Note: the PDK is modified. The flow below ran on IHP SG13G2 with a modified .lib file, in which the cells' delays, pin capacitances and power were randomly rescaled. The results are therefore not those of the original IHP SG13G2. The other PDK files (.lef, .gds, wire RC) are unchanged.

`config.mk`:
```
export PLATFORM = ihp-sg13g2
export DESIGN_NAME = mm_tx_preempt_sched
export DESIGN_NICKNAME = d
export VERILOG_FILES = /design/src/rtl/mm_tx_pkg.sv /design/src/rtl/mm_hold_timer.sv /design/src/rtl/mm_tx_preempt_sched.sv
export SDC_FILE = /design/constraint.sdc
export NUM_CORES = 1
export LEC_CHECK = 0
export ABC_CLOCK_PERIOD_IN_PS = 2900
export BUFFER_PORTS_ARGS = -buffer_cell sg13g2_buf_4
export CAP_MARGIN = 0
export CORE_AREA = 30 30 93 96
export DETAILED_ROUTE_END_ITERATION = 12
export DIE_AREA = 0 0 123 126
export GPL_ROUTABILITY_DRIVEN = 0
export LIB_FILES = /design/modified/sg13g2_stdcell_typ_1p20V_25C.lib
export PLACE_DENSITY = 0.83
export SYNTH_ARGS = -nofsm -noshare
export SYNTH_HDL_FRONTEND = slang
export SYNTH_SLANG_ARGS = --single-unit
```
`constraint.sdc`:
```
create_clock -name clk -period 2.9 [get_ports clk]
set_input_delay 0.58 -clock clk [delete_from_list [all_inputs] [get_ports clk]]
set_output_delay 0.58 -clock clk [all_outputs]
set_load 0.05 [all_outputs]
```
`src/rtl/mm_tx_pkg.sv`:
```
// -----------------------------------------------------------------------------
// mm_tx_pkg
// Shared definitions for the MAC Merge transmit preemption scheduler:
//   - schedState_e  : scheduler state encodings (IDLE/P_TX/PREEMPT/RESUME_WAIT)
//   - MIN_FRAG_BASE : base fragment size in bytes (64)
//   - MCRC_LEN      : length of the mCRC appended to each fragment (4)
//   - minFragOf()   : minimum bytes a fragment must carry before it may be
//                     preempted, derived from addFragSize (60/124/188/252)
// -----------------------------------------------------------------------------
package mm_tx_pkg;

   typedef enum logic [1:0] {
      IDLE        = 2'b00,
      P_TX        = 2'b01,
      PREEMPT     = 2'b10,
      RESUME_WAIT = 2'b11
   } schedState_e;

   localparam int MIN_FRAG_BASE = 64;
   localparam int MCRC_LEN      = 4;
   localparam int MIN_FRAG_W    = 9;

   // The minimum fragment counts data bytes only, so the mCRC that closes the
   // fragment is subtracted from the 64-byte multiple.
   function automatic logic [MIN_FRAG_W-1:0] minFragOf(input logic [1:0] addFragSize);
      int bytes;
      bytes = MIN_FRAG_BASE * (int'(addFragSize) + 1) - MCRC_LEN;
      return MIN_FRAG_W'(bytes);
   endfunction

endpackage

```
`src/rtl/mm_hold_timer.sv`:
```
// -----------------------------------------------------------------------------
// mm_hold_timer
// Stretches the MM_CTL hold request so that hold, once raised, stays asserted
// for at least HOLD_MIN_CYCLES clock cycles, and afterwards for as long as
// hold_req remains high.
// Ports:
//   clk          in   system clock
//   reset_begin  in   synchronous, active-high reset
//   hold_req     in   MM_CTL hold request
//   hold         out  registered hold to the transmit state machine
// -----------------------------------------------------------------------------
module mm_hold_timer #(
   parameter int HOLD_MIN_CYCLES = 8
) (
   input  logic clk,
   input  logic reset_begin,
   input  logic hold_req,
   output logic hold
);

   localparam int               CNT_W    = $clog2(HOLD_MIN_CYCLES + 1);
   localparam logic [CNT_W-1:0] CNT_LOAD = CNT_W'(HOLD_MIN_CYCLES - 1);

   logic [CNT_W-1:0] holdCnt;

   // NOTE: state registers use non-blocking assignments so every flop in the
   // design samples the same pre-edge values regardless of block ordering.
   always_ff @(posedge clk) begin
      if (reset_begin) begin
         hold    <= 1'b0;
         holdCnt <= '0;
      end else if (!hold) begin
         if (hold_req) begin
            hold    <= 1'b1;
            holdCnt <= CNT_LOAD;
         end
      end else begin
         // The first asserted cycle is the load cycle, so counting down from
         // HOLD_MIN_CYCLES-1 to zero yields exactly HOLD_MIN_CYCLES cycles.
         if (holdCnt != '0) begin
            holdCnt <= holdCnt - CNT_W'(1);
         end else if (!hold_req) begin
            hold <= 1'b0;
         end
      end
   end

endmodule

```
`src/rtl/mm_tx_preempt_sched.sv`:
```
// -----------------------------------------------------------------------------
// mm_tx_preempt_sched
// Transmit preemption scheduler for the MAC Merge sublayer. Counts bytes of the
// current preemptable fragment, applies the minimum-fragment (addFragSize) and
// minimum-remainder rules, and drives preempt/hold to the MAC Merge transmit
// state machine. All outputs are registered.
//
// Optional build macro: MM_PREEMPT_STATS_EN
//   When defined, adds saturating 16-bit statistics outputs preempt_count
//   (P_TX->PREEMPT transitions) and hold_count (hold 0->1 transitions).
//
// Ports:
//   clk            in   system clock
//   reset_begin    in   synchronous, active-high reset
//   eTx            in   express frame pending
//   pAllow         in   preemption permitted
//   add_frag_size  in   addFragSize (0..3)
//   hold_req       in   MM_CTL hold request
//   p_frag_start   in   pulse: first byte of a preemptable fragment accepted
//   p_byte_sent    in   pulse: one preemptable data byte sent
//   p_remain       in   preemptable bytes left in the frame, incl. FCS
//   p_tx_cplt      in   pulse: preemptable frame completed
//   mcrc_sent      in   pulse: mCRC of a preempted fragment fully sent
//   preempt        out  preemption request
//   hold           out  hold preemptable traffic
//   frag_cnt       out  bytes sent in the current fragment (saturating)
//   sched_state    out  current state encoding
//   preempt_count  out  (MM_PREEMPT_STATS_EN only) preemption count
//   hold_count     out  (MM_PREEMPT_STATS_EN only) hold assertion count
// -----------------------------------------------------------------------------
module mm_tx_preempt_sched
   import mm_tx_pkg::*;
#(
   parameter int MIN_REMAIN      = 64,
   parameter int HOLD_MIN_CYCLES = 8,
   parameter int FRAG_CNT_W      = 11
) (
   input  logic                  clk,
   input  logic                  reset_begin,
   input  logic                  eTx,
   input  logic                  pAllow,
   input  logic [1:0]            add_frag_size,
   input  logic                  hold_req,
   input  logic                  p_frag_start,
   input  logic                  p_byte_sent,
   input  logic [FRAG_CNT_W-1:0] p_remain,
   input  logic                  p_tx_cplt,
   input  logic                  mcrc_sent,
   output logic                  preempt,
   output logic                  hold,
   output logic [FRAG_CNT_W-1:0] frag_cnt,
   output logic [1:0]            sched_state
`ifdef MM_PREEMPT_STATS_EN
   ,
   output logic [15:0]           preempt_count,
   output logic [15:0]           hold_count
`endif
);

   localparam logic [FRAG_CNT_W-1:0] FRAG_CNT_MAX  = '1;
   localparam logic [FRAG_CNT_W-1:0] MIN_REMAIN_V  = FRAG_CNT_W'(MIN_REMAIN);
   localparam logic [FRAG_CNT_W-1:0] MIN_FRAG_RST  = FRAG_CNT_W'(minFragOf(2'd0));

   schedState_e           state;
   logic [FRAG_CNT_W-1:0] fragCnt;
   logic [FRAG_CNT_W-1:0] minFrag;
   logic                  preemptCond;
   logic                  enterPreempt;

   // Compared against the registered count, i.e. the bytes already sent
   // before this cycle's byte pulse.
   assign preemptCond  = eTx && pAllow && (fragCnt >= minFrag) && (p_remain >= MIN_REMAIN_V);
   // Frame completion outranks a preemption decision in the same cycle.
   assign enterPreempt = (state == P_TX) && !p_tx_cplt && preemptCond;

   always_ff @(posedge clk) begin
      if (reset_begin) begin
         state   <= IDLE;
         preempt <= 1'b0;
         fragCnt <= '0;
         minFrag <= MIN_FRAG_RST;
      end else begin
         // A start pulse coinciding with a byte pulse means that start byte
         // has already gone out, hence a count of one.
         if (p_frag_start) begin
            fragCnt <= p_byte_sent ? FRAG_CNT_W'(1) : '0;
         end else if (p_byte_sent && fragCnt != FRAG_CNT_MAX) begin
            fragCnt <= fragCnt + FRAG_CNT_W'(1);
         end

         unique case (state)
            IDLE: begin
               if (p_frag_start) begin
                  state   <= P_TX;
                  // Latched once per frame; continuation fragments reuse it.
                  minFrag <= FRAG_CNT_W'(minFragOf(add_frag_size));
               end
            end
            P_TX: begin
               if (p_tx_cplt) begin
                  state <= IDLE;
               end else if (enterPreempt) begin
                  state   <= PREEMPT;
                  preempt <= 1'b1;
               end
            end
            PREEMPT: begin
               // Once issued, preempt is only withdrawn by the fragment
               // closing (mCRC) or the frame ending underneath it.
               if (p_tx_cplt) begin
                  state   <= IDLE;
                  preempt <= 1'b0;
               end else if (mcrc_sent) begin
                  state   <= RESUME_WAIT;
                  preempt <= 1'b0;
               end
            end
            RESUME_WAIT: begin
               if (p_tx_cplt) begin
                  state <= IDLE;
               end else if (p_frag_start) begin
                  state <= P_TX;
               end
            end
            default: state <= IDLE;
         endcase
      end
   end

   mm_hold_timer #(
      .HOLD_MIN_CYCLES(HOLD_MIN_CYCLES)
   ) u_holdTimer (
      .clk        (clk),
      .reset_begin(reset_begin),
      .hold_req   (hold_req),
      .hold       (hold)
   );

   assign frag_cnt    = fragCnt;
   assign sched_state = state;

`ifdef MM_PREEMPT_STATS_EN
   logic holdSet;

   // Same condition the hold timer uses to raise hold on this edge.
   assign holdSet = hold_req && !hold;

   always_ff @(posedge clk) begin
      if (reset_begin) begin
         preempt_count <= '0;
         hold_count    <= '0;
      end else begin
         if (enterPreempt && preempt_count != 16'hFFFF) begin
            preempt_count <= preempt_count + 16'd1;
         end
         if (holdSet && hold_count != 16'hFFFF) begin
            hold_count <= hold_count + 16'd1;
         end
      end
   end
`endif

endmodule

```
`ihp-sg13g2_excerpts/config.mk`:
```
# From ihp-sg13g2/config.mk (excerpt)
# The design's config.mk overrides what is set with ?=.
export DONT_USE_CELLS += \
sg13g2_lgcp_1 \
sg13g2_sighold \
sg13g2_slgcp_1 \
sg13g2_dfrbp_2
export IO_PLACER_V ?= Metal2
export IO_PLACER_H ?= Metal3
export CORE_MARGIN ?= 17.5
export PLACE_DENSITY ?= 0.65
export MIN_ROUTING_LAYER    ?= Metal2
export MAX_ROUTING_LAYER    ?= Metal5
```
`ihp-sg13g2_excerpts/tech.lef`:
```
# From ihp-sg13g2/lef/sg13g2_tech.lef (excerpt)
LAYER Metal2
  TYPE ROUTING ;
  DIRECTION VERTICAL ;
  PITCH 0.48 ;
  WIDTH 0.20 ;
END Metal2
LAYER Metal3
  TYPE ROUTING ;
  DIRECTION HORIZONTAL ;
  PITCH 0.42 ;
  WIDTH 0.20 ;
END Metal3
LAYER Metal4
  TYPE ROUTING ;
  DIRECTION VERTICAL ;
  PITCH 0.48 ;
  WIDTH 0.20 ;
END Metal4
LAYER Metal5
  TYPE ROUTING ;
  DIRECTION HORIZONTAL ;
  PITCH 0.42 ;
  WIDTH 0.20 ;
END Metal5
# From ihp-sg13g2/lef/sg13g2_stdcell.lef (excerpt)
SITE CoreSite
  CLASS CORE ;
  SIZE 0.48 BY 3.78 ;
END CoreSite
```
`ihp-sg13g2_excerpts/setRC.tcl`:
```
# From ihp-sg13g2/setRC.tcl (excerpt)
# Resistance in kohm and capacitance in pF, per um of wire. Final timing uses extracted values instead.
set_layer_rc -layer Metal2 -resistance 2.53519E-03 -capacitance 1.69121E-04
set_layer_rc -layer Metal3 -resistance 1.54329E-03 -capacitance 1.82832E-04
set_layer_rc -layer Metal4 -resistance 6.31424E-04 -capacitance 1.66454E-04
set_layer_rc -layer Metal5 -resistance 6.84051E-04 -capacitance 8.57431E-05
set_wire_rc -signal -resistance 2.07259E-03 -capacitance 1.73072E-04
set_wire_rc -clock -resistance 2.48603E-03 -capacitance 1.44812E-04
```
`ihp-sg13g2_excerpts/modified/cells.lib`:
```
/* modified .lib (not the original values) */
/* An excerpt, not the whole library; the values are the modified ones that the flow read. Cells:
   for some kinds of gate, the type with the most total area after synthesis of run 1. Some cells of
   the worst setup path after layout of run 1 are included. Some of that path's arcs have their
   delay table, with only the index points near the path's slews and loads. The other tables are
   samples, cut to their first index points. Everything else is left out. */
/* /design/modified/sg13g2_stdcell_typ_1p20V_25C.lib (modified) */
library (sg13g2_stdcell_typ_1p20V_25C) {
  delay_model : table_lookup;
  capacitive_load_unit (1,pf);
  leakage_power_unit : "1pW";
  time_unit : "1ns";
  voltage_unit : "1V";
  nom_voltage : 1.2;
  power_lut_template (POWER_7x7ds1) {
    variable_1 : input_transition_time;
    variable_2 : total_output_net_capacitance;
  }
  lu_table_template (TIMING_DELAY_7x7ds1) {
    variable_1 : input_net_transition;
    variable_2 : total_output_net_capacitance;
  }
  power_lut_template (passive_POWER_7x1ds1) {
    variable_1 : input_transition_time;
  }
  cell (sg13g2_a21oi_1) {
    area : 9.072;
    cell_leakage_power : 136.228;
    pin (Y) {
      direction : "output";
      function : "!((A1*A2)+B1)";
      max_capacitance : 0.3;
      timing () {
        related_pin : "A2";
        timing_sense : negative_unate;
        timing_type : combinational;
        cell_rise (TIMING_DELAY_7x7ds1) {
          index_1 ("0.0186, 0.0966");
          index_2 ("0.001, 0.0234");
          values ( \
            "0.0741764, 0.251709", \
            "0.112218, 0.29651" \
          );
        }
      }
      internal_power () {
        related_pin : "B1";
        rise_power (POWER_7x7ds1) {
          index_1 ("0.0186, 0.0966");
          index_2 ("0.001, 0.0234, 0.039");
          values ( \
            "0.00370403, 0.00444306, 0.00437489", \
            "0.00360585, 0.00403202, 0.00411135" \
          );
        }
      }
    }
    pin (A1) {
      direction : "input";
      capacitance : 0.00271253;
    }
    pin (A2) {
      direction : "input";
      capacitance : 0.00274454;
    }
    pin (B1) {
      direction : "input";
      capacitance : 0.00259046;
    }
  }
  cell (sg13g2_and2_1) {
    area : 9.072;
    cell_leakage_power : 137.61;
    pin (X) {
      direction : "output";
      function : "(A*B)";
      max_capacitance : 0.3;
      timing () {
        related_pin : "A";
        timing_sense : positive_unate;
        timing_type : combinational;
        cell_rise (TIMING_DELAY_7x7ds1) {
          index_1 ("0.0186, 0.0966, 0.174");
          index_2 ("0.001, 0.0234, 0.039");
          values ( \
            "0.0563529, 0.11482, 0.151967", \
            "0.0837141, 0.143008, 0.180091", \
            "0.101669, 0.161666, 0.198941" \
          );
        }
      }
    }
    pin (A) {
      direction : "input";
      capacitance : 0.00282224;
    }
    pin (B) {
      direction : "input";
      capacitance : 0.00281509;
    }
  }
  cell (sg13g2_buf_1) {
    area : 7.2576;
    cell_leakage_power : 121.349;
    pin (X) {
      direction : "output";
      function : "A";
      max_capacitance : 0.3;
      timing () {
        related_pin : "A";
        timing_sense : positive_unate;
        timing_type : combinational;
        cell_rise (TIMING_DELAY_7x7ds1) {
          index_1 ("0.0186, 0.0966");
          index_2 ("0.001, 0.0234");
          values ( \
            "0.0457248, 0.10609", \
            "0.0763364, 0.13729" \
          );
        }
      }
    }
    pin (A) {
      direction : "input";
      capacitance : 0.00201442;
    }
  }
  cell (sg13g2_dfrbpq_1) {
    area : 48.9888;
    cell_leakage_power : 735.143;
    pin (Q) {
      direction : "output";
      function : "IQ";
      max_capacitance : 0.3;
      timing () {
        related_pin : "CLK";
        timing_sense : non_unate;
        timing_type : rising_edge;
        cell_rise (TIMING_DELAY_7x7ds1) {
          index_1 ("0.0186, 0.0966");
          index_2 ("0.0234, 0.039");
          values ( \
            "0.217125, 0.259575", \
            "0.254508, 0.297071" \
          );
        }
      }
    }
    pin (CLK) {
      direction : "input";
      capacitance : 0.00232653;
      internal_power () {
        rise_power (passive_POWER_7x1ds1) {
          index_1 ("0.0186, 0.0966");
          values ( \
            "0.0146922, 0.0141785" \
          );
        }
      }
    }
    pin (D) {
      direction : "input";
      capacitance : 0.00119248;
    }
    pin (RESET_B) {
      direction : "input";
      capacitance : 0.00427279;
    }
    ff (IQ,IQN) {
      clear : "RESET_B'";
      clocked_on : "CLK";
      next_state : "D";
    }
  }
  cell (sg13g2_inv_1) {
    area : 5.4432;
    cell_leakage_power : 78.754;
    pin (Y) {
      direction : "output";
      function : "!(A)";
      max_capacitance : 0.3;
      timing () {
        related_pin : "A";
        timing_sense : negative_unate;
        timing_type : combinational;
        cell_rise (TIMING_DELAY_7x7ds1) {
          index_1 ("0.0186, 0.0966");
          index_2 ("0.001, 0.0234, 0.039");
          values ( \
            "0.01748, 0.0721624, 0.108916", \
            "0.0338584, 0.108272, 0.146491" \
          );
        }
      }
    }
    pin (A) {
      direction : "input";
      capacitance : 0.00312552;
    }
  }
  cell (sg13g2_mux2_1) {
    area : 18.144;
    cell_leakage_power : 332.558;
    pin (X) {
      direction : "output";
      function : "(!S*A0)+(S*A1)";
      max_capacitance : 0.3;
      timing () {
        related_pin : "A0";
        timing_sense : positive_unate;
        timing_type : combinational;
        cell_rise (TIMING_DELAY_7x7ds1) {
          index_1 ("0.0186, 0.0966");
          index_2 ("0.001, 0.0234, 0.039");
          values ( \
            "0.0855388, 0.162, 0.210062", \
            "0.12399, 0.200812, 0.248977" \
          );
        }
      }
    }
    pin (A0) {
      direction : "input";
      capacitance : 0.0025303;
    }
    pin (A1) {
      direction : "input";
      capacitance : 0.002625;
    }
    pin (S) {
      direction : "input";
      capacitance : 0.00459578;
    }
  }
  cell (sg13g2_nand2_1) {
    area : 7.2576;
    cell_leakage_power : 105.619;
    pin (Y) {
      direction : "output";
      function : "!(A*B)";
      max_capacitance : 0.3;
    }
    pin (A) {
      direction : "input";
      capacitance : 0.00288593;
    }
    pin (B) {
      direction : "input";
      capacitance : 0.00297812;
    }
  }
  cell (sg13g2_nand4_1) {
    area : 10.8864;
    pin (Y) {
      direction : "output";
      function : "!(A*B*C*D)";
      max_capacitance : 0.3;
      timing () {
        related_pin : "B";
        timing_sense : negative_unate;
        timing_type : combinational;
        cell_fall (TIMING_DELAY_7x7ds1) {
          index_1 ("0.0966, 0.174");
          index_2 ("0.001, 0.0234");
          values ( \
            "0.104873, 0.303723", \
            "0.124779, 0.336523" \
          );
        }
      }
    }
    pin (A) {
      direction : "input";
      capacitance : 0.00287103;
    }
    pin (B) {
      direction : "input";
      capacitance : 0.00301034;
    }
    pin (C) {
      direction : "input";
      capacitance : 0.00302907;
    }
    pin (D) {
      direction : "input";
      capacitance : 0.00299934;
    }
  }
  cell (sg13g2_nor2_1) {
    area : 7.2576;
    cell_leakage_power : 119.41;
    pin (Y) {
      direction : "output";
      function : "!(A+B)";
      max_capacitance : 0.3;
      timing () {
        related_pin : "A";
        timing_sense : negative_unate;
        timing_type : combinational;
        cell_rise (TIMING_DELAY_7x7ds1) {
          index_1 ("0.0186, 0.0966, 0.174");
          index_2 ("0.001, 0.0234");
          values ( \
            "0.04027, 0.166", \
            "0.0629862, 0.195878", \
            "0.0753293, 0.221948" \
          );
        }
      }
      internal_power () {
        related_pin : "B";
        rise_power (POWER_7x7ds1) {
          index_1 ("0.0186, 0.0966, 0.174");
          index_2 ("0.001, 0.0234, 0.039");
          values ( \
            "0.00362848, 0.00430715, 0.00431122", \
            "0.00349298, 0.0038957, 0.0039534", \
            "0.00374328, 0.00385977, 0.0038907" \
          );
        }
      }
    }
    pin (A) {
      direction : "input";
      capacitance : 0.00316231;
    }
    pin (B) {
      direction : "input";
      capacitance : 0.00303582;
    }
  }
  cell (sg13g2_o21ai_1) {
    area : 9.072;
    cell_leakage_power : 120.308;
    pin (Y) {
      direction : "output";
      function : "!((A1+A2)*B1)";
      max_capacitance : 0.3;
      timing () {
        related_pin : "A1";
        timing_sense : negative_unate;
        timing_type : combinational;
        cell_rise (TIMING_DELAY_7x7ds1) {
          index_1 ("0.0186, 0.0966");
          index_2 ("0.001, 0.0234, 0.039");
          values ( \
            "0.0688467, 0.230336, 0.340914", \
            "0.0982087, 0.263713, 0.374582" \
          );
        }
      }
    }
    pin (A1) {
      direction : "input";
      capacitance : 0.00249495;
    }
    pin (A2) {
      direction : "input";
      capacitance : 0.00247204;
    }
    pin (B1) {
      direction : "input";
      capacitance : 0.00237513;
    }
  }
  cell (sg13g2_or3_1) {
    area : 12.7008;
    cell_leakage_power : 128.019;
    pin (X) {
      direction : "output";
      function : "(A+B+C)";
      max_capacitance : 0.3;
      timing () {
        related_pin : "B";
        timing_sense : positive_unate;
        timing_type : combinational;
        cell_fall (TIMING_DELAY_7x7ds1) {
          index_1 ("0.0186, 0.0966");
          index_2 ("0.001, 0.0234");
          values ( \
            "0.126826, 0.201063", \
            "0.154709, 0.229212" \
          );
        }
      }
      timing () {
        related_pin : "C";
        timing_sense : positive_unate;
        timing_type : combinational;
        cell_fall (TIMING_DELAY_7x7ds1) {
          index_1 ("0.0966, 0.174, 0.3294");
          index_2 ("0.001, 0.0234, 0.039");
          values ( \
            "0.139892, 0.214509, 0.252233", \
            "0.162721, 0.238633, 0.276824", \
            "0.197392, 0.275476, 0.313736" \
          );
        }
      }
    }
    pin (A) {
      direction : "input";
      capacitance : 0.00236075;
    }
    pin (B) {
      direction : "input";
      capacitance : 0.00230014;
    }
    pin (C) {
      direction : "input";
      capacitance : 0.0021868;
    }
  }
  cell (sg13g2_tiehi) {
    area : 7.2576;
    cell_leakage_power : 39.4849;
    pin (L_HI) {
      direction : "output";
      function : "1";
    }
  }
}
```
Results with the modified .lib:
Word-level counts from Yosys, hierarchy flattened
Cells that the tools add are included.
{ "word_totals": {"out_inout_bits": 15, "mem_bits_ro": 0, "wordCells": 58, "memories": 0, "input_bits": 22, "latchBits": 0, "register_bits": 28, "ram_bits": 0} }
{ "classes": {"muxes": 21, "div_mod_pow": 0, "n_eq_ne": 9, "n_reduce_logical": 16, "shift": 0, "n_addsub": 4, "magnitude_cmp": 2, "bitwise": 0, "multipliers": 0} }
{ "ops": {"columns": ["op", "count"], "rows": [
  ["$mux 11", 2],
  ["$mux 2", 6],
  ["$mux 4", 3],
  ["$add 11x1->11 const B", 1],
  ["$ge 11x7->1 const B", 1],
  ["$ge 11x9->1", 1],
  ["$ne 11x11->1 const B", 1],
  ["$sub 9x3->9 const B", 1],
  ["$mux 1", 8],
  ["$pmux 2 s4", 1],
  ["$logic_and 1x1->1", 6],
  ["$ne 2x2->1 const B", 3],
  ["$ne 3x3->1 const B", 2],
  ["$reduce_and 2->1", 3],
  ["$reduce_bool 2->1", 3],
  ["$eq 2x2->1 const B", 2],
  ["$reduce_and 4->1", 1],
  ["$reduce_bool 4->1", 1],
  ["$sub 4x1->4 const B", 1],
  ["$add 2x1->3 const B", 1],
  ["$eq 2x1->1 const B", 1],
  ["$logic_not 2->1", 1],
  ["$pmux 1 s2", 1],
  ["$logic_not 1->1", 1]
]} }

Logic depth before layout (Yosys ltp)
Gate-level depths: netlist of run 1.
{ "logic_depth": {"depth_word": 7, "depth_mapped": 5, "ltp_nobuf": 4} }

Modules after synthesis
Synthesis of run 1 repeated with hierarchy kept, for this count alone.
{ "hier_totals": {"hier_cells": 133, "area_unflattened_um2": 2086.6} }
{ "by_module_without_submodules": {"columns": ["mod", "instances", "seq_area_each_um2", "area_each_um2", "cells_each"], "rows": [
  ["mm_tx_preempt_sched", 1, 783.8, 1634.8, 106],
  ["mm_hold_timer", 1, 244.9, 451.8, 27]
]} }

Least setup slack after synthesis of run 1
No wires, ideal clock.
{ "synth_path": {"kind": "reg-to-reg", "start": "reg fragCnt[3] (netlist: frag_cnt[3])", "end": "reg state[0] (netlist: sched_state[0])", "arrival_time_ps": 1089, "setup_ps": 143, "n_path_buf": 0, "period_less_slack_ps": 1232, "stages_incl_launch_ff": 5, "path_slack_ps": 1668, "t_required_ps": 2757, "cell_sequence": "dfrbpq_1 > nand4_1 > a221oi_1 > nand2b_1 > a221oi_1"} }
{ "synth_between": {"elab_chain_len": 6} }
{ "synth_rtl": {"columns": ["element", "line", "rtl"], "rows": [
  ["from (decl)", "mm_tx_preempt_sched.sv:65", "logic [FRAG_CNT_W-1:0] fragCnt;"],
  ["from (signal assigned)", "mm_tx_preempt_sched.sv:86", "fragCnt <= p_byte_sent ? FRAG_CNT_W'(1) : '0;"],
  ["from (signal assigned)", "mm_tx_preempt_sched.sv:88", "fragCnt <= fragCnt + FRAG_CNT_W'(1);"],
  ["$ge 11x9->1", "mm_tx_preempt_sched.sv:72", "assign preemptCond = eTx && pAllow && (fragCnt >= minFrag) && (p_remain >= MIN_REMAIN_V);"],
  ["$logic_and 1x1->1 (2 in a row)", "mm_tx_preempt_sched.sv:72", null],
  ["$logic_and 1x1->1", "mm_tx_preempt_sched.sv:74", "assign enterPreempt = (state == P_TX) && !p_tx_cplt && preemptCond;"],
  ["$ne 3x3->1 (no source line)", null, null],
  ["$reduce_and 2->1 (no source line)", null, null],
  ["to (signal assigned)", "mm_tx_preempt_sched.sv:78", "state <= IDLE;"],
  ["to (signal assigned)", "mm_tx_preempt_sched.sv:94", "state <= P_TX;"],
  ["to (signal assigned)", "mm_tx_preempt_sched.sv:101", "state <= IDLE;"],
  ["to (decl)", "mm_tx_preempt_sched.sv:64", "schedState_e state;"]
]} }
No other way between the ends.
A chain may end at the register's enable or synchronous reset.

Final worst setup path of run 1
{ "layout_path": {"start": "reg fragCnt[3] (netlist: frag_cnt[3])", "end": "reg fragCnt[8] (netlist: frag_cnt[8])"} }
{ "layout_between": {"elab_chain_len": 3, "word_cells_on_any_way": 6, "cone_classes": "1 x add/sub; 1 x eq/ne; 2 x mux; 2 x reduce/logical"} }
{ "layout_rtl": {"columns": ["element", "line", "rtl"], "rows": [
  ["$add 11x1->11 / $ne 11x11->1 (equally long branches)", "mm_tx_preempt_sched.sv:88, mm_tx_preempt_sched.sv:87", null],
  ["$mux 11 / $logic_and 1x1->1 (equally long branches)", "mm_tx_preempt_sched.sv:87", "end else if (p_byte_sent && fragCnt != FRAG_CNT_MAX) begin"],
  ["$mux 11 / $reduce_bool 2->1 (equally long branches)", null, null]
]} }
Several ways; a longest one is shown, not always the timed one. The select of a mux whose other input is x is not followed.

Cells and area after synthesis of run 1, for the excerpt's cell types
{ "synth_cells_by_type": {"columns": ["cell", "count", "area_um2"], "rows": [
  ["dfrbpq_1", 21, 1028.8],
  ["a21oi_1", 12, 108.9],
  ["nor2_1", 14, 101.6],
  ["o21ai_1", 11, 99.8],
  ["and2_1", 7, 63.5],
  ["nand2_1", 8, 58.1],
  ["mux2_1", 3, 54.4],
  ["or3_1", 4, 50.8],
  ["inv_1", 8, 43.5],
  ["nand4_1", 2, 21.8],
  ["buf_1", 2, 14.5],
  ["tiehi", 1, 7.3],
  ["other types (13)", 41, 433.6],
  ["all cells", 134, 2086.5]
]} }

Worst setup path after layout of run 1, arc by arc
Extracted parasitics: loads include the wires, and delays are computed at the effective capacitance, not at the whole load.
{ "layout_launch": {"kind": "reg-to-reg", "launch_clk_at_ns": 0.1781} }
{ "layout_path_arcs": {"columns": ["cell", "pins", "edges", "input_wire_delay_ns", "input_transition_ns", "fanout", "load_pF", "cell_delay_ns", "t_out_ns"], "rows": [
  ["dfrbpq_1", "CLK->Q", "rise->rise", 0.0000, 0.0530, 6, 0.0264, 0.2415, 0.4196],
  ["nand4_1", "B->Y", "rise->fall", 0.0006, 0.1108, 5, 0.0223, 0.2998, 0.7200],
  ["or3_1", "C->X", "fall->fall", 0.0003, 0.2936, 6, 0.0231, 0.2656, 0.9859],
  ["or3_1", "B->X", "fall->fall", 0.0003, 0.0962, 1, 0.0036, 0.1631, 1.1493],
  ["a21oi_1", "A2->Y", "fall->rise", 0.0000, 0.0356, 1, 0.0042, 0.1084, 1.2577]
]} }
{ "layout_path_end": {"arrival_time_ns": 1.2578, "t_required_ns": 2.9430, "path_slack_ns": 1.6852} }

Results with the modified .lib:
==> results.md, run 1 <==
* Tmin final at 1.215 ns
* Data arrival, critical path at 1.26 ns
* H-tree Lvls at 2
* 1st-iter DRT viols at 35
* Final period util at 41.89%
* CTS clk-pin slew, worst paths at 0.05 ns
* MaxCap Viol Count at 0
* Startpoint Class: flop
* Most frequent cell after synthesis: dfrbpq_1
* Synth warn at 1
* Post-DP HPWL at 3549 um
* Vias in the first global route at 1044
* Placed cells at 183
* Final WS setup at 1.685 ns
* RSZ-0062 raised after global routing: no
* Share of layout cells above drive strength 1 at 20.94%
* CTS Root Cell: buf_2
* Synth top area share at 49.31%
* Slew HR at 88.29%
* # hold bufs at CTS at 0
* Wire length on Metal4 at 99 um
* P_leak at 84.13 nW
* # resized after CTS at 0
* Highest Signal Layer: Metal4
* N_diodes at 0
* Hold Crit Start: preempt
* Crit-path cells: nand4_1 -> or3_1 -> or3_1 -> a21oi_1
* Final Hold Vio Count at 0
* Final WL at 4265 um
* CP max FO at 6
* Total CTS buffers at 5
* Nets@finish at 212
* Cell Pwr Density at 261.2 mW/mm^2
* Row count at 17
* Worst setup EP type: flop
* Initial core utilization at 52.04%
* Slew Limit Fails at 0
* Setup violators final at 0
* Largest net degree at the start of global routing at 9
* # Taps at 0
* Top cells by area, synth: dfrbpq_1, a21oi_1, nor2_1
* Chip height at 126 um
* Synthesis-to-layout area growth at 30.61%
* Max-fanout violation count at 0
* Fin Setup TNS at 0 ns
* DR WL Metal3 at 1846 um
* Hold WC Path Type: reg -> reg
* Critical Path RT at 2.94 ns
* Die ar. at 0.01550 mm^2
* Metal2 WL at 2319 um
* Initial antenna violation count at 0
* Core region area at 0.004010 mm^2
* Port Buffer Count at 30
* Clock buffer depth at 2
* Crit-path max cell delay at 0.30 ns
* Crit-path most repeated cell: or3_1
* # Post-CTS Setup Buffers at 0
* CTS tree: built
* Layout Utilization at 67.96%
* Die X at 123 um
* Worst-Margin Slew at 0.2936 ns
* Crit. Startpoint: frag_cnt[3]
* Synth cell types at 25
* Total GRT Usage at 3.911%
* Syn_area_per_cell at 15.57 um^2
* Cells after synthesis at 134
* Seq/Total Area, Yosys at 49.31%
* Wire length per cell at 22.33 um
* Overflow after GRT at 0
* Achievable Freq at 0.8232 GHz
* Vias at 1070
* Final Cell Area at 0.002725 mm^2
* Skew final at 0.005057 ns
* Vias per cell at 5.602
* DRT Pass-1 Iters at 4
* Non-filler cells, final at 191
* Slowest CP cell: nand4_1
* Post-synth top cells: dfrbpq_1, nor2_1, a21oi_1, o21ai_1, nor2b_1
* IO Count at 37
* Critical path type: reg -> reg
* Clock sinks at 21
* Remaining DRCs at 0
* First-pass GRT wire length at 6717 um
* Worst-Skew Late Latency at 0.18 ns
* Run status: finished clean
* Post-DP Area at 0.002653 mm^2
* DP Worst Slack at 1.530 ns
* Yosys reg bits at 21
* Final ANT Viol Nets at 0
* Synthesized cell area at 0.002087 mm^2
* VDD IR max at 0.002587 V
* RR Startpoint: frag_cnt[3]
* Post-synth top area cell: dfrbpq_1
* Top_reg_cell synth: dfrbpq_1
==> metrics by stage <==
stage / power, W / hold slack [ns]
after floorplan: 0.0005760 / 0.2669
after global placement: 0.0005980 / 0.2809
after detailed placement: 0.0005999 / 0.2964
after CTS: 0.0007139 / 0.3121
after global routing: 0.0007289 / 0.3330
final: 0.0007119 / 0.3052
==> worst max-delay path: cells and delay by family (launching register included) <==
| family | cells | cell delay, ns |
|---|---|---|
| DFF | 1 | 0.24 |
| and+or+nand+nor | 3 | 0.73 |
| AOI/OAI and AO/OA | 1 | 0.11 |
==> state kept, by name (all words and copies together), names as in the netlist <==
| signal | flops |
|---|---|
| frag_cnt | 11 |
| u_holdTimer.holdCnt | 4 |
| minFrag | 2 |
| sched_state | 2 |
| preempt | 1 |
| u_holdTimer.hold | 1 |
==> worst paths after layout <==
path | endpoint | slack (ns) | depth (start not counted)
min | preempt | 0.31 | 2
max reg2reg | frag_cnt[8] | 1.69 | 4
max | frag_cnt[8] | 1.69 | 4
min reg2reg | preempt | 0.31 | 2
==> area by class of cell <==
| class | instances | area [um^2] |
|---|---|---|
| multi-input combinational | 101 | 978.0 |
| tie | 21 | 152.4 |
| clock buffer | 8 | 72.58 |
| sequential | 21 | 1029 |
| inverter | 8 | 43.55 |
| timing repair buffer | 32 | 450.0 |
| fill | 209 | 1285 |
==> power breakdown <==
part	internal, W	switching (W)
clock network	0.0000604	0.0000589
logic	0.0000309	0.0000245
registers	0.000531	0.00000588
==> metal layers <==
metal,up-vias,track usage (%)
Metal1,577,-
Metal2,469,10.07
Metal3,24,6.078
Metal4,0,0
Metal5,-,0
==> logic make-up after synthesis <==
| group | after synthesis | synth area share [%] |
|---|---|---|
| simple gates | 71 | 31.65 |
| mux | 3 | 2.609 |
| other cells | 1 | 0.3478 |
| flops | 21 | 49.31 |
| buf+inv | 11 | 3.478 |
| compound gates | 27 | 12.61 |
==> layout by cell type, fill, tap and decap left out, drive strengths merged <==
cell	n
nor2	14
o21ai	11
buf	40
nand3b	1
nand2b	3
nand4	2
tiehi	21
and2	7
and4	1
mux2	3
nor3	7
or2	3
a21oi	12
or3	5
dfrbpq	21
a22oi	1
nand2	8
nor4	7
a221oi	3
inv	8
nor2b	9
nand3	4
(Power assumes the default switching activity.)
==> run 2, diff against run 1 <==
--- a/config.mk
+++ b/config.mk
@@ -5,15 +5,16 @@
 export SDC_FILE = /design/constraint.sdc
 export NUM_CORES = 1
 export LEC_CHECK = 0
-export ABC_CLOCK_PERIOD_IN_PS = 2900
+export ABC_AREA = 1
+export ABC_CLOCK_PERIOD_IN_PS = 1300
 export BUFFER_PORTS_ARGS = -buffer_cell sg13g2_buf_4
 export CAP_MARGIN = 0
-export CORE_AREA = 30 30 93 96
+export CORE_MARGIN = 30
+export CORE_UTILIZATION = 52
 export DETAILED_ROUTE_END_ITERATION = 12
-export DIE_AREA = 0 0 123 126
 export GPL_ROUTABILITY_DRIVEN = 0
 export LIB_FILES = /design/modified/sg13g2_stdcell_typ_1p20V_25C.lib
-export PLACE_DENSITY = 0.83
+export PLACE_DENSITY = 0.8
 export SYNTH_ARGS = -nofsm -noshare
 export SYNTH_HDL_FRONTEND = slang
 export SYNTH_SLANG_ARGS = --single-unit
==> constraint.sdc (replaced) <==
create_clock -name clk -period 1.3 [get_ports clk]
set_input_delay 0.26 -clock clk [delete_from_list [all_inputs] [get_ports clk]]
set_output_delay 0.26 -clock clk [all_outputs]
set_load 0.05 [all_outputs]
Results with the modified .lib:
==> results.md, run 2 <==
* Fin Setup TNS at 0 ns (unchanged)
* Wire length per cell at 19.24 um (-14%)
* Final WL at 4330 um (+1.5%)
* Post-synth top cells: inv_1, nor2_1, dfrbpq_1, a21oi_1, nor2b_1
* Clock buffer depth at 2 (unchanged)
* Port Buffer Count at 30 (unchanged)
* CTS Root Cell: buf_2
* Total GRT Usage at 3.917% (+0.0064 points)
* Run status: finished clean
* Startpoint Class: flop
* Remaining DRCs at 0 (unchanged)
* Yosys reg bits at 21 (unchanged)
* Synthesis-to-layout area growth at 32.97%
* Hold Crit Start: reset_begin
* Most frequent cell after synthesis: inv_1
* IO Count at 37 (unchanged)
* N_diodes at 0 (unchanged)
* Vias at 1135 (+6.1%)
* Slew Limit Fails at 0 (unchanged)
* Chip height at 124.7 um (-1.0%)
* Initial antenna violation count at 0 (unchanged)
* Skew final at 0.006539 ns (+0.001482 ns)
* Final period util at 94.93% (+53 points)
* Critical path type: reg -> reg
* Worst-Margin Slew at 0.1779 ns (-0.1157 ns)
* Cells after synthesis at 161 (+20%)
* Final Hold Vio Count at 0 (unchanged)
* Largest net degree at the start of global routing at 9 (unchanged)
* Overflow after GRT at 0 (unchanged)
* Synth cell types at 22 (-12%)
* WHS Path Cells at 2 (unchanged)
* Synth top area share at 47.21% (-2.1 points)
* Slew HR at 92.91% (+4.6 points)
* Die X at 124.7 um (+1.4%)
* P_leak at 84.70 nW (+0.68%)
* Nets@finish at 246 (+16%)
* Non-filler cells, final at 225 (+18%)
* Core region area at 0.004133 mm^2 (+3.1%)
* Worst-Skew Late Latency at 0.17 ns (about the same)
* Cell Pwr Density at 563.5 mW/mm^2 (+120%)
* Critical Path RT at 1.36 ns (-1.58 ns)
* Achievable Freq at 0.8103 GHz (-1.6%)
* WHS Endpoint: u_holdTimer.holdCnt[0]
* CTS clk-pin slew, worst paths at 0.06 ns (about the same)
* Hold WC Path Type: in -> reg
* Top_reg_cell synth: dfrbpq_1
* Final Power at 0.001633 W (+130%)
* Synth warn at 1 (unchanged)
* Commonest non-fill, non-tap cell in the layout: buf_4
* Data arrival, critical path at 1.30 ns (+0.04 ns)
* Die ar. at 0.01556 mm^2 (+0.39%)
* Initial core utilization at 52.72% (+0.69 points)
* VDD IR max at 0.004076 V (+58%)
* Final ANT Viol Nets at 0 (unchanged)
* Fillcell total at 208 (-0.48%)
* Post-DP HPWL at 3630 um (+2.3%)
* Endpoint of the lowest-slack register-to-register path: frag_cnt[6]
* Setup violators final at 0 (unchanged)
* Tmin final at 1.234 ns (+0.01925 ns)
* Vias per cell at 5.044 (-10%)
* Worst-case reg-to-reg path depth at 10 (+6)
* Total CTS buffers at 5 (unchanged)
* DRT Pass-1 Iters at 4 (unchanged)
* Max-fanout violation count at 0 (unchanged)
* 1st-iter DRT viols at 45 (+29%)
* MaxCap Viol Count at 0 (unchanged)
* Clock sinks at 21 (unchanged)
* # Taps at 0 (unchanged)
* Seq/Total Area, Yosys at 47.21% (-2.1 points)
* R2R Setup Slk at 0.07 ns (-1.62 ns)
* Vias in the first global route at 1109 (+6.2%)
* Post-synth top area cell: dfrbpq_1
* Worst setup EP type: flop
* Synthesized cell area at 0.002179 mm^2 (+4.4%)
* H-tree Lvls at 2 (unchanged)
* CP max FO at 7 (+1)
* Syn_area_per_cell at 13.53 um^2 (-13%)
* CTS tree: built
* Share of layout cells above drive strength 1 at 23.56% (+2.6 points)
* Max FFs per register at 11 (unchanged)
* RR Startpoint: frag_cnt[3]
* Commonest non-fill, non-tap cells in the layout: buf_4, inv_1, nor2_1
* Top cells by area, synth: dfrbpq_1, nor2_1, inv_1
* Row count at 17 (unchanged)
* First-pass GRT wire length at 6811 um (+1.4%)
* Placed cells at 214 (+17%)
-- run 2: cell types whose count changed in the layout (fill, tap and decap cells not counted), moves of 4 or more --
| cell | delta |
|---|---|
| and2_1 | -5 |
| nor4_1 | -4 |
| nor2b_2 | +6 |
| nor2b_1 | +5 |
| a21oi_1 | +4 |
| buf_1 | +4 |
| nor2_1 | +11 |
| or3_1 | -4 |
| inv_1 | +20 |
-- run 2: how the worst max path moves through the flow --
stage / from / end / slack (ns) / cells past startpoint
finish: frag_cnt[3] / frag_cnt[6] / 0.07 / 10
global route: frag_cnt[3] / frag_cnt[6] / -0.03 / 10
CTS: frag_cnt[3] / frag_cnt[4] / 0.04 / 8
detailed placement: frag_cnt[3] / frag_cnt[6] / 0.05 / 9
global placement: frag_cnt[3] / frag_cnt[6] / 0.06 / 9
floorplan: frag_cnt[2] / frag_cnt[7] / 0.002 / 9
-- run 2: logic make-up after synthesis --
family,Yosys count,share of synthesized area (%)
other,1,0.3331
DFF,21,47.21
AOI/OAI and AO/OA,27,11.57
and+or+nand+nor,83,33.56
buffers and inverters,29,7.327
-- run 2: worst max-delay path, cell delays in order, from the launching register on --
cell and delay [ns]:
dfrbpq_2 0.21, nand2_2 0.08, nor2_2 0.08, nand4_1 0.13, buf_2 0.11, nor2_2 0.07, nand3_1 0.12, nand2_2 0.11
nor2_1 0.05, nor2_1 0.06, nor2b_2 0.10
-- run 2: where the power goes --
part / switching [W] / internal [W] / total (W)
sequential: 0.0000133 / 0.00120 / 0.00121
clock: 0.000127 / 0.000135 / 0.000262
combinational: 0.0000777 / 0.0000829 / 0.000161
total: 0.000218 / 0.00141 / 0.00163
-- run 2: what timing repair did --
item | in CTS | in global routing
endpoints found under the setup margin | 0 | 7
hold buffers | 0 | 0
gates resized for setup | 0 | 3
setup buffers | 0 | 3
-- run 2: final cells by class --
type                            instances  area (um^2)  share of cell area, %
Sequential cell                        21         1031                  35.57
Multi-Input combinational cell        110         1002                  34.56
Timing Repair Buffer                   37        488.1                  16.84
Inverter                               28        152.4                  5.260
Tie cell                               21        152.4                  5.260
Clock buffer                            8        72.58                  2.505
-- run 2: routing by layer --
| metal | wire length (um) | global-route usage, % |
|---|---|---|
| Metal5 | 0 | 0 |
| Metal4 | 74 | 0 |
| Metal3 | 1512 | 5.371 |
| Metal2 | 2743 | 10.96 |
-- run 2: through the flow --
stage                     setup slack, ns  hold WS (ns)  util (%)  cell area (um^2)
after floorplan                  0.001985        0.2554         -              2326
after global placement            0.06292        0.2694     67.34              2783
after detailed placement          0.05489        0.2743     67.34              2783
after CTS                         0.03555        0.2167     69.10              2856
after global routing             -0.02731        0.2068     70.11              2898
final                             0.06595        0.2210     70.11              2898
==> run 3, diff against run 2 <==
--- a/config.mk
+++ b/config.mk
@@ -6,10 +6,9 @@
 export NUM_CORES = 1
 export LEC_CHECK = 0
 export ABC_AREA = 1
-export ABC_CLOCK_PERIOD_IN_PS = 1300
+export ABC_CLOCK_PERIOD_IN_PS = 1260
 export BUFFER_PORTS_ARGS = -buffer_cell sg13g2_buf_4
 export CAP_MARGIN = 0
-export CORE_MARGIN = 30
 export CORE_UTILIZATION = 52
 export DETAILED_ROUTE_END_ITERATION = 12
 export GPL_ROUTABILITY_DRIVEN = 0
==> constraint.sdc (replaced) <==
create_clock -name clk -period 1.26 [get_ports clk]
set_input_delay 0.252 -clock clk [delete_from_list [all_inputs] [get_ports clk]]
set_output_delay 0.252 -clock clk [all_outputs]
set_load 0.05 [all_outputs]
Results with the modified .lib:
==> results.md, run 3 (same netlist as run 2, synthesis figures left out) <==
* CTS clk-pin slew, worst paths at 0.06 ns (about the same)
* First-pass GRT wire length at 6912 um (+1.5%)
* Hold WS at 0.2123 ns (-0.008754 ns)
* Slew Limit Fails at 0 (unchanged)
* Fillcell total at 169 (-19%)
* Achievable Freq at 0.7990 GHz (-1.4%)
* VDD IR max at 0.003613 V (-11%)
* Final Power at 0.001696 W (+3.9%)
* Hold WC Path Type: in -> reg
* Slew HR at 92.02% (-0.89 points)
* Final Cell Area at 0.003017 mm^2 (+4.1%)
* N_diodes at 0 (unchanged)
* Remaining DRCs at 0 (unchanged)
* Critical path type: reg -> reg
* Tmin final at 1.252 ns (+0.01756 ns)
* Crit-path cells: and2_2 -> nand4_1 -> buf_2 -> nor2_2 -> nand3_1 -> nand2_2 -> buf_2 -> nor2_2 -> nor2_1 -> nor2b_1
* Max-fanout violation count at 0 (unchanged)
* Max FFs per register at 11 (unchanged)
* Die X at 99.74 um (-20%)
* Worst setup EP type: flop
* Clock sinks at 21 (unchanged)
* CTS Root Cell: buf_2
* Skew final at 0.008823 ns (+0.002284 ns)
* Chip height at 99.74 um (-20%)
* IO Count at 37 (unchanged)
* Initial antenna violation count at 0 (unchanged)
* Setup violators final at 0 (unchanged)
* Cell Pwr Density at 562.2 mW/mm^2 (-0.22%)
* Post-DP HPWL at 3652 um (+0.61%)
* Startpoint Class: flop
* Data arrival, critical path at 1.31 ns (about the same)
* Clock buffer depth at 2 (unchanged)
* H-tree Lvls at 2 (unchanged)
* Final ANT Viol Nets at 0 (unchanged)
* Vias at 1254 (+10%)
* Total GRT Usage at 6.589% (+2.7 points)
* Synthesis-to-layout area growth at 38.47%
* Final period util at 99.33% (+4.4 points)
* Final Hold Vio Count at 0 (unchanged)
* Core region area at 0.003890 mm^2 (-5.9%)
* Initial core utilization at 56.02% (+3.3 points)
* Die ar. at 0.009947 mm^2 (-36%)
* CTS tree: built
* Overflow after GRT at 0 (unchanged)
* Nets@finish at 260 (+5.7%)
* Critical Path RT at 1.32 ns (-0.04 ns)
* Row count at 16 (-1)
* Post-DP Area at 0.002829 mm^2 (+1.6%)
* Slowest CP cell: dfrbpq_2
* Crit-path max cell delay at 0.20 ns (about the same)
* MaxCap Viol Count at 0 (unchanged)
* Commonest non-fill, non-tap cell in the layout: buf_4
* P_leak at 73.17 nW (-14%)
* Worst-Margin Slew at 0.2001 ns (+0.02222 ns)
* CP max FO at 6 (-1)
* 1st-iter DRT viols at 133 (+200%)
* Vias per cell at 5.247 (+4.0%)
* DRT Pass-1 Iters at 4 (unchanged)
* Total CTS buffers at 5 (unchanged)
* RSZ-0062 raised after global routing: yes
* Vias in the first global route at 1189 (+7.2%)
* Commonest non-fill, non-tap cells in the layout: buf_4, inv_1, nor2_1
* Wire length per cell at 19.42 um (+0.93%)
* Run status: finished clean
* Final WL at 4642 um (+7.2%)
* # Taps at 0 (unchanged)
* Share of layout cells above drive strength 1 at 25.10% (+1.5 points)
* Worst-Skew Late Latency at 0.18 ns (about the same)
* Layout Utilization at 77.57% (+7.5 points)
* Largest net degree at the start of global routing at 8 (-1)
* Port Buffer Count at 30 (unchanged)
==> run 3: changes by cell type in the layout (fill, tap and decap cells not counted) <==
cell      previous run  this run
nor2b_2              6         5
nor2b_1             14        15
dfrbpq_1            20        15
nor2_1              25        24
buf_2                9        10
nor2_2               2         3
nor3_1               9         8
dfrbpq_2             1         6
nor3_2               0         1
buf_1                6        19
==> run 3: power by group <==
group          total (W)  internal, W  switching, W
Clock           0.000271     0.000139      0.000132
Combinational   0.000174    0.0000901     0.0000837
Sequential       0.00125      0.00124     0.0000140
==> run 3: area by class of cell <==
class	count	area [um^2]	share of cell area [%]
sequential	21	1040	34.46
multi-input combinational	110	1009	33.43
timing repair buffer	51	591.5	19.60
inverter	28	152.4	5.051
tie	21	152.4	5.051
clock buffer	8	72.58	2.405
==> run 3: path summary, 6_finish.rpt <==
path	to	slack, ns	cells after the start	from
max	frag_cnt[8]	0.008	10	frag_cnt[0]
min	u_holdTimer.holdCnt[0]	0.21	2	reset_begin
max reg2reg	frag_cnt[8]	0.008	10	frag_cnt[0]
min reg2reg	u_holdTimer.holdCnt[3]	0.29	2	u_holdTimer.holdCnt[3]
==> run 3: routing by layer <==
layer | vias to the layer above | GRT usage [%] | wire length, um
Metal5 | - | 0 | 0
Metal4 | 2 | 0.7011 | 363
Metal3 | 69 | 9.614 | 1860
Metal2 | 521 | 17.08 | 2416
Metal1 | 662 | - | -
==> run 3: worst max-delay path: cells and delay by family, from the launching register on <==
kind	cells	cell delay, ns
AND/OR/NAND/NOR	8	0.72
flip-flops	1	0.20
buffers and inverters	2	0.21
==> run 3: what timing repair did <==
item,4_1_cts,5_1_grt
hold buffers,0,0
endpoints found under the hold margin,0,0
setup endpoints to repair,0,10
setup buffers,0,12
gates resized for setup,0,6
==> run 3: metrics by stage <==
step                setup WS (ns)  instances  TNS, ns
floorplan                 0.03918        181        0
global placement          0.08687        219        0
detailed placement        0.03174        219        0
CTS                       0.01839        227        0
global route             -0.09563        239  -0.6097
finish                   0.008389        239        0
